===== src/rtl/cocpu_mailbox_pkg.sv =====
// Shared constants for the co-CPU to host mailbox: register offsets, window base, bit positions.
package cocpu_mailbox_pkg;

    localparam logic [1:0] OFS_DATA    = 2'd0;
    localparam logic [1:0] OFS_STATUS  = 2'd1;
    localparam logic [1:0] OFS_CONTROL = 2'd2;

    localparam logic [5:0] WIN_BASE = 6'b111110;

    localparam int STAT_IRQ  = 7;
    localparam int STAT_OVF  = 6;
    localparam int STAT_FULL = 5;

    localparam int CTRL_IRQEN  = 0;
    localparam int CTRL_FLUSH  = 1;
    localparam int CTRL_CLROVF = 2;

endpackage


===== src/rtl/cocpu_host_mailbox_fifo.sv =====
// Synchronous DEPTH x 8 first-word-fall-through FIFO with flush; head valid the cycle after a push.
// Backpressure: push while full is dropped unless a pop frees the slot the same cycle; pop while empty is ignored.
module mailbox_fifo #(
    parameter int DEPTH = 16,
    parameter int AW    = 4
) (
    input  logic          clk,
    input  logic          rst,
    input  logic          push,
    input  logic [7:0]    push_dat,
    input  logic          pop,
    input  logic          flush,
    output logic [7:0]    head_dat,
    output logic [AW:0]   count,
    output logic          full,
    output logic          empty
);

    logic [7:0]    mem [DEPTH];
    logic [AW-1:0] wr_ptr;
    logic [AW-1:0] rd_ptr;
    logic          push_ok;
    logic          pop_ok;

    assign full     = (count == (AW+1)'(DEPTH));
    assign empty    = (count == '0);
    assign head_dat = mem[rd_ptr];

    // A pop on a full FIFO frees the slot the concurrent push lands in.
    assign pop_ok  = pop & ~empty & ~flush;
    assign push_ok = push & ~flush & (~full | pop_ok);

    always_ff @(posedge clk) begin
        if (!rst && push_ok) begin
            mem[wr_ptr] <= push_dat;
        end
    end

    always_ff @(posedge clk) begin
        if (rst || flush) begin
            wr_ptr <= '0;
            rd_ptr <= '0;
            count  <= '0;
        end else begin
            if (push_ok) wr_ptr <= wr_ptr + 1'b1;
            if (pop_ok)  rd_ptr <= rd_ptr + 1'b1;
            case ({push_ok, pop_ok})
                2'b10:   count <= count + 1'b1;
                2'b01:   count <= count - 1'b1;
                default: count <= count;
            endcase
        end
    end

endmodule


===== src/rtl/cocpu_host_mailbox.sv =====
// Co-CPU to host byte mailbox at I/O2 $DFF8-$DFFB with level interrupt; reads are combinational, pushes visible next cycle.
// Backpressure: co-CPU sees cocpu_full; bytes pushed while full are dropped and flagged as sticky overflow.
module cocpu_host_mailbox
    import cocpu_mailbox_pkg::*;
#(
    parameter int DEPTH = 16,
    parameter int AW    = 4
) (
    input  logic       clock_cpu,
    input  logic       reset_cpu,
    input  logic       _io2,
    input  logic       cpu_strobe,
    input  logic       r_w_cpu,
    input  logic [7:0] address_cpu,
    input  logic [7:0] data_cpu_in,
    output logic [7:0] data_cpu_out,
    output logic       data_cpu_oe,
    input  logic       cocpu_wr,
    input  logic [7:0] data_cocpu,
    output logic       cocpu_full,
    output logic       _irq
);

    logic          sel;
    logic          acc;
    logic [1:0]    ofs;
    logic          pop_req;
    logic          ctrl_wr;
    logic          flush;
    logic          clr_ovf;
    logic          ovf_set;
    logic          overflow;
    logic          irq_en;
    logic          irq_out;
    logic [7:0]    head_dat;
    logic [AW:0]   count;
    logic [4:0]    count_field;
    logic          full;
    logic          empty;
    logic          ctrl_unused;

    assign sel     = ~_io2 & (address_cpu[7:2] == WIN_BASE);
    assign acc     = sel & cpu_strobe;
    assign ofs     = address_cpu[1:0];
    assign pop_req = acc & r_w_cpu & (ofs == OFS_DATA);
    assign ctrl_wr = acc & ~r_w_cpu & (ofs == OFS_CONTROL);
    assign flush   = ctrl_wr & data_cpu_in[CTRL_FLUSH];
    assign clr_ovf = ctrl_wr & data_cpu_in[CTRL_CLROVF];
    assign ctrl_unused = ^data_cpu_in[7:3];

    // When full, any DATA read is a real pop, so the push is accepted instead of overflowing.
    assign ovf_set = cocpu_wr & full & ~pop_req & ~flush;

    mailbox_fifo #(.DEPTH(DEPTH), .AW(AW)) u_fifo (
        .clk      (clock_cpu),
        .rst      (reset_cpu),
        .push     (cocpu_wr),
        .push_dat (data_cocpu),
        .pop      (pop_req),
        .flush    (flush),
        .head_dat (head_dat),
        .count    (count),
        .full     (full),
        .empty    (empty)
    );

    always_ff @(posedge clock_cpu) begin
        if (reset_cpu) begin
            overflow <= 1'b0;
            irq_en   <= 1'b0;
        end else begin
            if (ovf_set)      overflow <= 1'b1;
            else if (clr_ovf) overflow <= 1'b0;
            if (ctrl_wr)      irq_en   <= data_cpu_in[CTRL_IRQEN];
        end
    end

    assign irq_out     = irq_en & ~empty;
    assign _irq        = ~irq_out;
    assign cocpu_full  = full;
    assign count_field = 5'(count);
    assign data_cpu_oe = sel & r_w_cpu;

    always_comb begin
        data_cpu_out = 8'h00;
        case (ofs)
            OFS_DATA:    data_cpu_out = empty ? 8'h00 : head_dat;
            OFS_STATUS:  data_cpu_out = {irq_out, overflow, full, count_field};
            OFS_CONTROL: data_cpu_out = {7'b0, irq_en};
            default:     data_cpu_out = 8'h00;
        endcase
    end

endmodule


===== config.mk =====
export PLATFORM = asap7
export DESIGN_NAME = cocpu_host_mailbox
export DESIGN_NICKNAME = d
export VERILOG_FILES = /design/src/rtl/cocpu_mailbox_pkg.sv /design/src/rtl/cocpu_host_mailbox_fifo.sv /design/src/rtl/cocpu_host_mailbox.sv
export SDC_FILE = /design/constraint.sdc
export NUM_CORES = 1
export LEC_CHECK = 0
export BUFFER_PORTS_ARGS = -buffer_cell BUFx3_ASAP7_75t_R
export CAP_MARGIN = 20
export CORE_MARGIN = 1.5
export CORE_UTILIZATION = 29
export CORNER = WC
export CTS_CLUSTER_DIAMETER = 15
export DETAILED_ROUTE_END_ITERATION = 8
export GPL_TIMING_DRIVEN = 1
export HOLD_SLACK_MARGIN = 2.0
export SLEW_MARGIN = 30
export SYNTH_ARGS = -nofsm -noshare
export SYNTH_HDL_FRONTEND = slang
export SYNTH_SLANG_ARGS = --single-unit

===== constraint.sdc =====
# times in ps, capacitances in fF
create_clock -name clock_cpu -period 620 [get_ports clock_cpu]
set_input_delay 62 -clock clock_cpu [delete_from_list [all_inputs] [get_ports clock_cpu]]
set_output_delay 62 -clock clock_cpu [all_outputs]
set_load 1 [all_outputs]

## After elaboration in Yosys (flattened, before gate mapping)

Memories as Yosys holds them, arrays and structs flattened. A register that Yosys moved wholly into a read port is not among the register bits.
Index checks and enable logic that the tools add are counted.

- Reduce and logical (&&, ||, !) cells: 7
- Equal/unequal tests: 6
- Bitwise logic cells: 25
- $add $sub $neg: 4
- Multiplexer cells: 9

Operators by type and width:

| cell | count |
|---|---|
| $pmux 8 s3 | 1 |
| $and 1x1->1 | 17 |
| $pmux 5 s2 | 1 |
| $add 4x1->4 const B | 2 |
| $mux 4 | 2 |
| $mux 8 | 1 |
| $not 1->1 | 7 |
| $eq 6x6->1 const B | 1 |
| $add 5x1->5 const B | 1 |
| $eq 5x5->1 const B | 1 |
| $logic_not 5->1 | 1 |
| $sub 5x1->5 const B | 1 |
| $eq 2x1->1 const B | 2 |
| $eq 2x2->1 const B | 2 |
| $mux 1 | 4 |
| $reduce_bool 2->1 | 2 |
| $logic_not 2->1 | 1 |
| $logic_and 1x1->1 | 1 |
| $logic_not 1->1 | 1 |
| $logic_or 1x1->1 | 1 |
| $or 1x1->1 | 1 |

- Output and inout bits: 11
- Memory bits (writable): 128
- Memories: 1
- Input port bits: 30
- Register bits after elaboration: 15

Memory list:

| memory | words | width | read ports | clocked after Yosys merged registers in | write ports | RTL line | RTL |
|---|---|---|---|---|---|---|---|
| u_fifo.mem | 16 | 8 | 1 | 1 | 1 | cocpu_host_mailbox_fifo.sv:19 | `logic [7:0] mem [DEPTH];` |

## Longest topological paths before layout

Gate-level depths: netlist of the first run.

- Word-level depth: 13
- Depth in mapped cells: 13

## Modules after synthesis

From an unflattened synthesis of the first run, not the netlist that was laid out.

- Cells, all modules: 872
- Area, all modules: 106.988 sq um

Modules (own cells, without submodules):

| module | sequential area each (sq um) | area an instance (sq um) | instances | cells each |
|---|---|---|---|---|
| mailbox_fifo | 42.282 | 101.885 | 1 | 818 |
| cocpu_host_mailbox | 0.583 | 5.103 | 1 | 54 |

## Least setup slack after synthesis of the first run

OpenSTA, ideal clock, no wires.

- Path type: flip-flop to flip-flop
- Start: register u_fifo.count[3]
- End: register u_fifo.count[3]
- Period minus slack after synthesis: 560.1 ps
- Setup slack: 59.9 ps
- Stages on the path, launching flop included: 13
- Arrival: 531.4 ps
- Library setup time: 28.7 ps
- Cell sequence: DFFHQNx1 -> AND4x1 -> NAND2x1 -> AND5x1 -> NAND2x1 -> INVx2 -> FAx1 -> INVx1 -> FAx1 -> INVx1 -> OR3x1 -> NAND2x1 -> AO21x1

- Longest elaborated chain between the ends: 8
- Elaborated cells between the ends (all ways): 14
- Those cells by class: add/sub: 2; eq/ne: 3; mux: 1; bitwise: 6; reduce/logical: 2

Ends and longest elaborated chain:

| element | RTL line | RTL |
|---|---|---|
| from (decl) | cocpu_host_mailbox_fifo.sv:14 | `output logic [AW:0] count,` |
| from (signal assigned) | cocpu_host_mailbox_fifo.sv:48 | `2'b10: count <= count + 1'b1;` |
| from (signal assigned) | cocpu_host_mailbox_fifo.sv:49 | `2'b01: count <= count - 1'b1;` |
| from (signal assigned) | cocpu_host_mailbox_fifo.sv:50 | `default: count <= count;` |
| $logic_not 5->1 | cocpu_host_mailbox_fifo.sv:26 | `assign empty = (count == '0);` |
| $not 1->1 | cocpu_host_mailbox_fifo.sv:30 | `assign pop_ok = pop & ~empty & ~flush;` |
| $and 1x1->1 (2 in a row) | cocpu_host_mailbox_fifo.sv:30 |  |
| $or 1x1->1 | cocpu_host_mailbox_fifo.sv:31 | `assign push_ok = push & ~flush & (~full \| pop_ok);` |
| $and 1x1->1 | cocpu_host_mailbox_fifo.sv:31 |  |
| $eq 2x1->1 or $eq 2x2->1 (tied branches) | cocpu_host_mailbox_fifo.sv:47 | `case ({push_ok, pop_ok})` |
| $pmux 5 s2 or $reduce_bool 2->1 (tied branches) | -- |  |

Parallel ways exist; a longest one is shown, timed or not.
A chain may end at the register's enable or synchronous reset.

==> flow_metrics.env, run 1 <==
export IMPL_final_cell_mix="NAND2x1, DFFHQNx1, OA21x2, INVx1, OA211x2"
export IMPL_setup_viol=2
export IMPL_status="complete, but fails checks"
export IMPL_rsz0062_at_grt="true"
export IMPL_cts_clk_slew_worst_paths_ps=24
export IMPL_timing_fmax_mhz=1610
export IMPL_m4_wirelength_um=147
export IMPL_io_buffers=35
export IMPL_ctsHtreeMaxLevel=4
export IMPL_layout_commonest_cell="NAND2x1"
export IMPL_routed_via_density=7.18
export IMPL_initial_utilization=0.296
export IMPL_setup_slack_ps=-2.35
export IMPL_gr_total_overflow=0
export IMPL_ys_ff_latch=147
export IMPL_power_leakage_uw=1.50
export IMPL_synth_cell_types=31
export IMPL_num_vias=7333
export IMPL_drt_initial_drc_count=202
export IMPL_m2_length_um=976
export IMPL_drtAntennaViolNets=0
export IMPL_drive_gt1_frac=0.400
export IMPL_clkSinkCount=147
export IMPL_design_core_area_um2=362
export IMPL_hold_viol_final=0
export IMPL_start_kind="flop"
export IMPL_violations="setup timing"
export IMPL_grt_max_degree=39
export IMPL_dpl_hpwl_mm=1.40
export IMPL_cts_tree="done"
export IMPL_tns_ps=-3.04
export IMPL_min_path_type="input port to flop"
export IMPL_period_share=1.00
export IMPL_final_util=0.325
export IMPL_cts_root_buf="BUFx4"
export IMPL_wl_m3_mm=1.10
export IMPL_track_usage=0.0561
export IMPL_drc=0
export IMPL_p_per_area_nw_per_um2=5150
export IMPL_finalPower_uw=605
export IMPL_vdd_ir_drop_max_mv=1.87
export IMPL_maxSlewViolCount=0
export IMPL_relSlewSlack=0.534
export IMPL_routabilityCongestion=0.550
export IMPL_ioPinCount=41
export IMPL_worstSkewPairLatency_ps=125
export IMPL_grt_pass1_wl_mm=3.44
export IMPL_path_cells="BUFx6f -> BUFx12f -> OA211x2 -> OA33x2 -> AND2x4 -> AO32x1 -> BUFx3"
export IMPL_syn_to_final_growth_pct=9.74
export IMPL_cts_buffers=17
export IMPL_endpoint_kind="primary output"
export IMPL_drtPass1Iterations=3
export IMPL_finalCriticalPeriod_ps=622
export IMPL_max_cap_violations=0
export IMPL_skew_ps=8.78
export IMPL_cts_buffer_depth=2
export IMPL_ys_warnings_count=1
export IMPL_worst_ep_arrival_time_ps=560
export IMPL_worstPathMaxFanout=25
export IMPL_syn_cell_area_um2=107
export IMPL_routed_wirelength_mm=2.27
export IMPL_topRoutingLayerUsed="M5"
export IMPL_crit_type="flop to primary output"
export IMPL_n_antenna_cell=0
export IMPL_first_global_vias=6389
export IMPL_layout_nets=901
export IMPL_synth_fp_nets=882
export IMPL_die_area_um2=494
export IMPL_die_h_um=22.2
export IMPL_syn_avg_cell_area_um2=0.126
export IMPL_core_rowCount=70
export IMPL_postSynthCellCount=850
export IMPL_critPathSlowestCell="DFFHQNx3"
export IMPL_ys_seq_area_frac=0.400
export IMPL_die_w_um=22.2
export IMPL_slowest_delay_ps=112
export IMPL_critPathRequiredTime_ps=558
export IMPL_worst_pin_slew_ps=149
export IMPL_avgRoutedWirePerCell_um=2.22
==> state kept, by name, indices dropped and copies added (netlist names), named ones only <==
name	cells
u_fifo.mem	128
u_fifo.count	5
u_fifo.rd_ptr	4
u_fifo.wr_ptr	4
irq_en	1
overflow	1
==> report_power, final <==
part / internal [µW] / switching, µW / total [µW]
clock network: 150 / 86.5 / 237
registers: 258 / 18.1 / 277
logic: 59.2 / 31.9 / 92.0
==> layer usage <==
metal	up-vias	GRT usage
M7	-	0
M6	0	0
M5	0	0.0150
M4	55	0.0137
M3	309	0.111
M2	4074	0.133
M1	2895	-
==> synth_stat cells <==
cell type | count | area, µm²
NAND2x1 | 200 | 17.5
DFFHQNx1 | 147 | 42.9
OA21x2 | 131 | 13.4
INVx1 | 95 | 4.16
OA211x2 | 69 | 8.05
BUFx2 | 41 | 2.99
OR3x1 | 22 | 1.92
OR4x1 | 18 | 1.84
BUFx3 | 17 | 1.49
AND2x2 | 16 | 1.40
OA33x2 | 14 | 2.04
AND3x1 | 13 | 1.14
BUFx6f | 10 | 1.46
AO32x1 | 7 | 0.816
BUFx4f | 7 | 0.816
OR5x1 | 7 | 0.816
AO21x1 | 6 | 0.525
AND5x1 | 5 | 0.583
NOR2x1 | 4 | 0.350
AND4x1 | 3 | 0.306
OR2x2 | 3 | 0.262
AOI21x1 | 2 | 0.233
BUFx12f | 2 | 0.525
FAx1 | 2 | 0.408
OAI21x1 | 2 | 0.233
XOR2x2 | 2 | 0.321
AND2x4 | 1 | 0.146
INVx2 | 1 | 0.0583
NOR3x1 | 1 | 0.160
OA31x2 | 1 | 0.219
XNOR2x2 | 1 | 0.160
==> logic make-up (layout without fill, tap and decap cells) <==
| family | Yosys count | count (layout) | share of synthesized area |
|---|---|---|---|
| xor gates and xnor gates | 3 | 3 | 0.00449 |
| AOI/OAI and AO/OA | 232 | 232 | 0.238 |
| adders and majority gates | 2 | 2 | 0.00381 |
| and+or+nand+nor | 293 | 293 | 0.247 |
| buffers and inverters | 173 | 205 | 0.107 |
| DFF | 147 | 147 | 0.400 |
==> cell type report <==
class	instances	area, µm²
Inverter	96	4.30
Clock inverter	4	0.321
Fill cell	1652	245
Sequential cell	147	42.9
Tap cell	140	4.08
Timing Repair Buffer	77	7.45
Multi-Input combinational cell	530	52.9
Clock buffer	28	5.66
==> critical path, delay by kind of cell (launching register included) <==
family	cells	cell delay (ps)
AO/OA/AOI/OAI	3	170
buffers and inverters	3	108
flip-flops	1	112
AND/OR/NAND/NOR	1	34
==> timing repair <==
| action | 4_1_cts | 5_1_grt |
|---|---|---|
| hold buffers | 10 | 0 |
| hold endpoints to repair | 122 | 0 |
| setup endpoints to repair | 8 | 8 |
| gates cloned | 2 | 1 |
| setup buffers | 3 | 0 |
| resized for setup | 22 | 3 |
| pin swaps | 1 | 2 |
==> metrics by stage <==
step	setup WS [ps]	hold WS, ps	cell area [µm²]	std cells
finish	-2.35	13.5	118	1022
global route	-16.9	4.46	118	1022
CTS	-2.44	9.53	117	1021
detailed placement	39.0	96.8	109	974
global placement	41.6	97.4	109	974
floorplan	59.9	79.1	107	850
==> final timing paths <==
path	start	to	slack (ps)	cells after the start
worst max-delay path	flop	data_cpu_out[7]	-2	7
worst min-delay path	data_cpu_in[0]	irq_en	14	3
worst max register to register	u_fifo.count[0]	u_fifo.count[3]	35	12
worst min register to register	u_fifo.mem[9][0]	u_fifo.mem[9][0]	98	2
(Power assumes the default switching activity.)
==> inputs of run 2 (changes only) <==
==> constraint.sdc (replaced) <==
# times in ps, capacitances in fF
create_clock -name clock_cpu -period 790 [get_ports clock_cpu]
set_input_delay 79 -clock clock_cpu [delete_from_list [all_inputs] [get_ports clock_cpu]]
set_output_delay 79 -clock clock_cpu [all_outputs]
set_load 1 [all_outputs]
==> run 2 against run 1 <==
Effect of this change: critical path depth unchanged; critical endpoint unchanged; highest routed layer unchanged; largest cell class unchanged; clock skew fell by 0.61 ps; critical path type unchanged; the flow now finishes without violations; flip-flop and latch count stayed put; first-iteration DRC count up 12%; via count decreased by 2.3%.
==> flow_metrics.env, run 2 (synthesis results as in run 1) <==
export IMPL_status="finished clean"
export IMPL_final_util=0.326
export IMPL_drt_initial_drc_count=226
export IMPL_ioPinCount=41
export IMPL_cts_clk_slew_worst_paths_ps=24
export IMPL_drive_gt1_frac=0.401
export IMPL_layout_cells_non_filler=1026
export IMPL_min_path_type="input port to flop"
export IMPL_ctsHtreeMaxLevel=4
export IMPL_timing_fmax_mhz=1430
export IMPL_design_core_area_um2=362
export IMPL_grt_pass1_wl_mm=3.28
export IMPL_worst_ep_arrival_time_ps=620
export IMPL_cts_resized=0
export IMPL_die_h_um=22.2
export IMPL_io_buffers=35
export IMPL_r2r_start="u_fifo.count[0]"
export IMPL_cts_buffers=17
export IMPL_dp_cells=988
export IMPL_crit_type="flop to primary output"
export IMPL_worstHoldPathCells=2
export IMPL_n_antenna_cell=0
export IMPL_start_kind="flop"
export IMPL_core_rowCount=70
export IMPL_largest_reg_flops=128
export IMPL_post_cts_repair_setup_buffers=0
export IMPL_endpoint_kind="primary output"
export IMPL_grt_max_degree=39
export IMPL_reg_top3="u_fifo.mem: 128 flops, u_fifo.count: 5 flops"
export IMPL_die_area_um2=494
export IMPL_critPathRequiredTime_ps=711
export IMPL_hold_viol_final=0
export IMPL_finalCriticalPeriod_ps=699
export IMPL_period_share=0.885
export IMPL_rsz0062_at_grt="false"
export IMPL_routed_via_density=6.99
export IMPL_p_per_area_nw_per_um2=3990
export IMPL_cts_buffer_depth=2
export IMPL_maxSlewViolCount=0
export IMPL_avgRoutedWirePerCell_um=2.06
export IMPL_clkSinkCount=147
export IMPL_worst_pin_slew_ps=215
export IMPL_slowest_delay_ps=110
export IMPL_worstPathMaxFanout=16
export IMPL_holdWs_ps=12.2
export IMPL_hold_path_end="u_fifo.mem[6][7]"
export IMPL_setup_viol=0
export IMPL_power_leakage_uw=1.51
export IMPL_crit_family="compound AO/OA/AOI/OAI gates"
export IMPL_relSlewSlack=0.328
export IMPL_layout_nets=905
export IMPL_tns_ps=0
export IMPL_drtAntennaViolNets=0
export IMPL_cts_tree="done"
export IMPL_cp_buffers_inverters=2
export IMPL_n_fill_cell=1626
export IMPL_cts_hold_buf=1
export IMPL_syn_to_final_growth_pct=10.3
export IMPL_skew_ps=8.17
export IMPL_top_register="u_fifo.mem"
export IMPL_m2_length_um=929
export IMPL_m4_wirelength_um=146
export IMPL_routed_wirelength_mm=2.11
export IMPL_vdd_ir_drop_max_mv=1.47
export IMPL_path_cells="INVx1 -> NAND2x1 -> OA211x2 -> OA33x2 -> AND2x2 -> AO32x1 -> BUFx3"
export IMPL_ff2ff_path_depth=12
export IMPL_min_from="data_cocpu[7]"
export IMPL_wl_m3_um=977
export IMPL_place_area_um2=112
export IMPL_r2r_end="u_fifo.count[3]"
export IMPL_num_vias=7168
export IMPL_routabilityCongestion=0.550
export IMPL_cts_root_buf="BUFx4"
export IMPL_critPathSlowestCell="DFFHQNx3"
export IMPL_gr_total_overflow=0
export IMPL_layout_commonest_cell="NAND2x1"
export IMPL_track_usage=0.0531
export IMPL_die_w_um=22.2
export IMPL_worstSkewPairLatency_ps=125
export IMPL_initial_utilization=0.296
export IMPL_max_cap_violations=0
export IMPL_ff2ff_setup_slack_ps=182
export IMPL_dpl_hpwl_mm=1.49
export IMPL_drtPass1Iterations=4
export IMPL_fin_area_um2=118
export IMPL_drc=0
export IMPL_final_cell_mix="NAND2x1, DFFHQNx1, OA21x2, INVx1, OA211x2"
export IMPL_first_global_vias=6380
-- run 2: cell count changes in the layout (fill, tap and decap cells not counted), moves of 2 or more --
cell and delta:
BUFx3 +18, BUFx10 +2, BUFx6f +2, BUFx4f +13
BUFx12f -2, BUFx2 -29
-- run 2: final cells by class --
cell class / count / area [µm²] / area share
well taps: 140 / 4.08 / 0.0346
clock buffers: 25 / 5.29 / 0.0448
clock inverters: 7 / 0.612 / 0.00518
repair buffers: 81 / 8.24 / 0.0697
flip-flops and latches: 147 / 42.9 / 0.363
multi-input cells: 530 / 52.8 / 0.447
inverters: 96 / 4.23 / 0.0358
-- run 2: worst max path at each step --
| stage | startpoint | endpoint | slack, ps | cells past startpoint |
|---|---|---|---|---|
| detailed placement | address_cpu[5] | u_fifo.mem[12][4] | 184 | 11 |
| global route | flop | data_cpu_out[7] | 75 | 7 |
| global placement | u_fifo.count[3] | u_fifo.count[3] | 189 | 12 |
| finish | flop | data_cpu_out[7] | 91 | 7 |
| CTS | flop | data_cpu_out[7] | 92 | 7 |
| floorplan | address_cpu[3] | u_fifo.count[3] | 215 | 13 |
-- run 2: metal layers --
| metal | share of wire | vias to the layer above | GRT usage |
|---|---|---|---|
| M1 | - | 2902 | - |
| M2 | 0.44 | 3925 | 0.128 |
| M3 | 0.46 | 297 | 0.101 |
| M4 | 0.069 | 44 | 0.0146 |
| M5 | 0.027 | 0 | 0.0163 |
| M6 | 0 | 0 | 0 |
| M7 | 0 | - | 0 |
-- run 2: power breakdown --
group | internal (µW) | switching (µW)
Clock | 113 | 69.2
Sequential | 202 | 14.2
Combinational | 46.3 | 24.7
Total | 362 | 108
-- run 2: per-stage QoR --
step	power (µW)	worst slack (ps)
after global routing	485	75.4
after global placement	292	189
after CTS	473	91.9
final	472	91.0
after floorplan	285	215
after detailed placement	294	184
==> inputs of run 3 (changes only) <==
--- a/config.mk
+++ b/config.mk
@@ -5,13 +5,13 @@
 export SDC_FILE = /design/constraint.sdc
 export NUM_CORES = 1
 export LEC_CHECK = 0
-export BUFFER_PORTS_ARGS = -buffer_cell BUFx3_ASAP7_75t_R
 export CAP_MARGIN = 20
 export CORE_MARGIN = 1.5
 export CORE_UTILIZATION = 29
 export CORNER = WC
 export CTS_CLUSTER_DIAMETER = 15
 export DETAILED_ROUTE_END_ITERATION = 8
+export DONT_BUFFER_PORTS = 1
 export GPL_TIMING_DRIVEN = 1
 export HOLD_SLACK_MARGIN = 2.0
 export SLEW_MARGIN = 30
==> constraint.sdc (replaced) <==
# times in ps, capacitances in fF
create_clock -name clock_cpu -period 570 [get_ports clock_cpu]
set_input_delay 57 -clock clock_cpu [delete_from_list [all_inputs] [get_ports clock_cpu]]
set_output_delay 57 -clock clock_cpu [all_outputs]
set_load 1 [all_outputs]
==> run 3 against run 2 <==
Effect of this change: the flow now finishes with violations (setup timing); hold slack got worse by 5.2 ps; register-to-register slack got worse by 150 ps; worst setup slack got worse by 120 ps; flip-flop and latch count unchanged; cell count decreased by 2.1%; via count increased by 2.5%; cell area decreased by 1.9%; clock-buffer cell count decreased by 2; wire length increased by 10%; first-iteration DRC count decreased by 17%; die area unchanged; clock power increased by 31%; highest routed layer unchanged.
==> flow_metrics.env, run 3 (synthesis results as in run 1) <==
export IMPL_status="complete, but fails checks"
export IMPL_violations="setup timing"
export IMPL_power_leakage_uw=1.48
export IMPL_reg_top3="u_fifo.mem: 128 flops, u_fifo.count: 5 flops"
export IMPL_min_path_type="input port to flop"
export IMPL_drt_initial_drc_count=187
export IMPL_cts_clk_slew_worst_paths_ps=24
export IMPL_cts_tree="done"
export IMPL_cts_buffer_depth=2
export IMPL_gr_max_usage_layer="M2"
export IMPL_layout_nets=883
export IMPL_critPathRequiredTime_ps=513
export IMPL_cts_root_buf="BUFx4"
export IMPL_syn_to_final_growth_pct=8.19
export IMPL_worst_ep_arrival_time_ps=539
export IMPL_tns_ps=-92.2
export IMPL_p_per_area_nw_per_um2=5480
export IMPL_max_cap_violations=0
export IMPL_use_m2=0.140
export IMPL_endpoint_kind="primary output"
export IMPL_final_cell_mix="NAND2x1, DFFHQNx1, OA21x2, INVx1, OA211x2"
export IMPL_die_area_um2=494
export IMPL_grt_max_degree=42
export IMPL_design_core_area_um2=362
export IMPL_worst_pin_slew_ps=155
export IMPL_r2r_end="u_fifo.count[3]"
export IMPL_dpl_hpwl_mm=1.40
export IMPL_drtPass1Iterations=4
export IMPL_first_global_vias=6300
export IMPL_vdd_ir_drop_max_mv=2.37
export IMPL_path_cells="INVx4 -> BUFx12f -> BUFx6f -> BUFx3 -> OA211x2 -> OA33x2 -> AND2x2 -> AO32x1"
export IMPL_drc=0
export IMPL_setup_viol=7
export IMPL_track_usage=0.0566
export IMPL_timing_fmax_mhz=1680
export IMPL_ff2ff_setup_slack_ps=27
export IMPL_place_area_um2=107
export IMPL_routed_via_density=7.32
export IMPL_grt_util_m4=0.0177
export IMPL_use_m3=0.104
export IMPL_cts_buffers=17
export IMPL_io_buffers=0
export IMPL_top_register="u_fifo.mem"
export IMPL_worstPathMaxFanout=7
export IMPL_crit_end="data_cpu_out[7]"
export IMPL_die_h_um=22.2
export IMPL_setup_slack_ps=-26.2
export IMPL_critPathSlowestCell="DFFHQNx3"
export IMPL_worstSkewPairLatency_ps=126
export IMPL_clkSinkCount=147
export IMPL_largest_reg_flops=128
export IMPL_num_vias=7348
export IMPL_routabilityCongestion=0.550
export IMPL_start_kind="flop"
export IMPL_maxSlewViolCount=0
export IMPL_period_share=1.05
export IMPL_gr_total_overflow=0
export IMPL_grt_pass1_wl_mm=3.45
export IMPL_finalCriticalPeriod_ps=596
export IMPL_r2r_start="u_fifo.count[2]"
export IMPL_fin_area_um2=116
export IMPL_rsz0062_at_grt="true"
export IMPL_hold_viol_final=0
export IMPL_die_w_um=22.2
export IMPL_ff2ff_path_depth=12
export IMPL_ctsHtreeMaxLevel=4
export IMPL_layout_cells_non_filler=1004
export IMPL_routed_wirelength_mm=2.33
export IMPL_avgRoutedWirePerCell_um=2.32
export IMPL_layout_commonest_cell="NAND2x1"
export IMPL_core_rowCount=70
export IMPL_n_antenna_cell=0
export IMPL_slowest_delay_ps=104
export IMPL_dp_cells=943
export IMPL_skew_ps=9.80
export IMPL_ioPinCount=41
export IMPL_drtAntennaViolNets=0
export IMPL_crit_type="flop to primary output"
export IMPL_relSlewSlack=0.515
export IMPL_initial_utilization=0.296
export IMPL_drive_gt1_frac=0.389
export IMPL_pre_cts_slack_ps=31.4
[run 3: changes by cell type in the layout (fill, tap and decap cells not counted), sizes merged]
cell | before | now
INV | 103 | 105
BUF | 106 | 82
[run 3: area by class of cell]
cell class	count	area [µm²]
Clock inverter	9	0.773
Fill cell	1639	246
Multi-Input combinational cell	530	52.9
Timing Repair Buffer	59	6.31
Sequential cell	147	42.9
Inverter	96	4.27
Clock buffer	23	4.71
Tap cell	140	4.08
[run 3: timing repair]
action,in CTS,in global routing
endpoints found under the setup margin,8,8
endpoints found under the hold margin,134,21
hold buffers,14,5
cloned,1,3
setup buffers,5,1
pin swaps,4,8
resized for setup,23,12
[run 3: report_power, final]
part / internal, µW / total [µW] / switching, µW
registers: 281 / 301 / 19.9
logic: 61.2 / 95.5 / 33.4
clock network: 141 / 239 / 97.6
[run 3: per-layer routing]
| layer | part of all wire | wire length, µm |
|---|---|---|
| M6 | 0 | 0 |
| M2 | 0.43 | 1000 |
| M5 | 0.028 | 64 |
| M3 | 0.45 | 1060 |
| M7 | 0 | 0 |
| M4 | 0.086 | 201 |
[run 3: critical path, delay by kind of cell, from the launching register on]
family,cells,cell delay [ps]
flip-flops,1,104
AND/OR/NAND/NOR,1,36
buffers and inverters,4,109
AO/OA/AOI/OAI,3,162
[run 3: worst min path at each step]
stage	from	end	slack [ps]	cells after the start
2_1_floorplan	data_cocpu[6]	u_fifo.mem[9][6]	74	1
3_3_place_gp	data_cocpu[3]	u_fifo.mem[11][3]	75	1
3_5_place_dp	data_cocpu[3]	u_fifo.mem[1][3]	76	1
4_1_cts	data_cocpu[1]	u_fifo.mem[3][1]	2	2
5_1_grt	data_cocpu[2]	u_fifo.mem[3][2]	3	2
6_report	data_cocpu[7]	u_fifo.mem[14][7]	7	2
[run 3: stage by stage]
| stage | utilization | power [µW] | hold WS (ps) |
|---|---|---|---|
| floorplan | - | 394 | 74.1 |
| global placement | 0.294 | 397 | 75.5 |
| detailed placement | 0.294 | 398 | 75.6 |
| CTS | 0.316 | 636 | 2.01 |
| global route | 0.320 | 652 | 2.82 |
| finish | 0.320 | 635 | 7.00 |
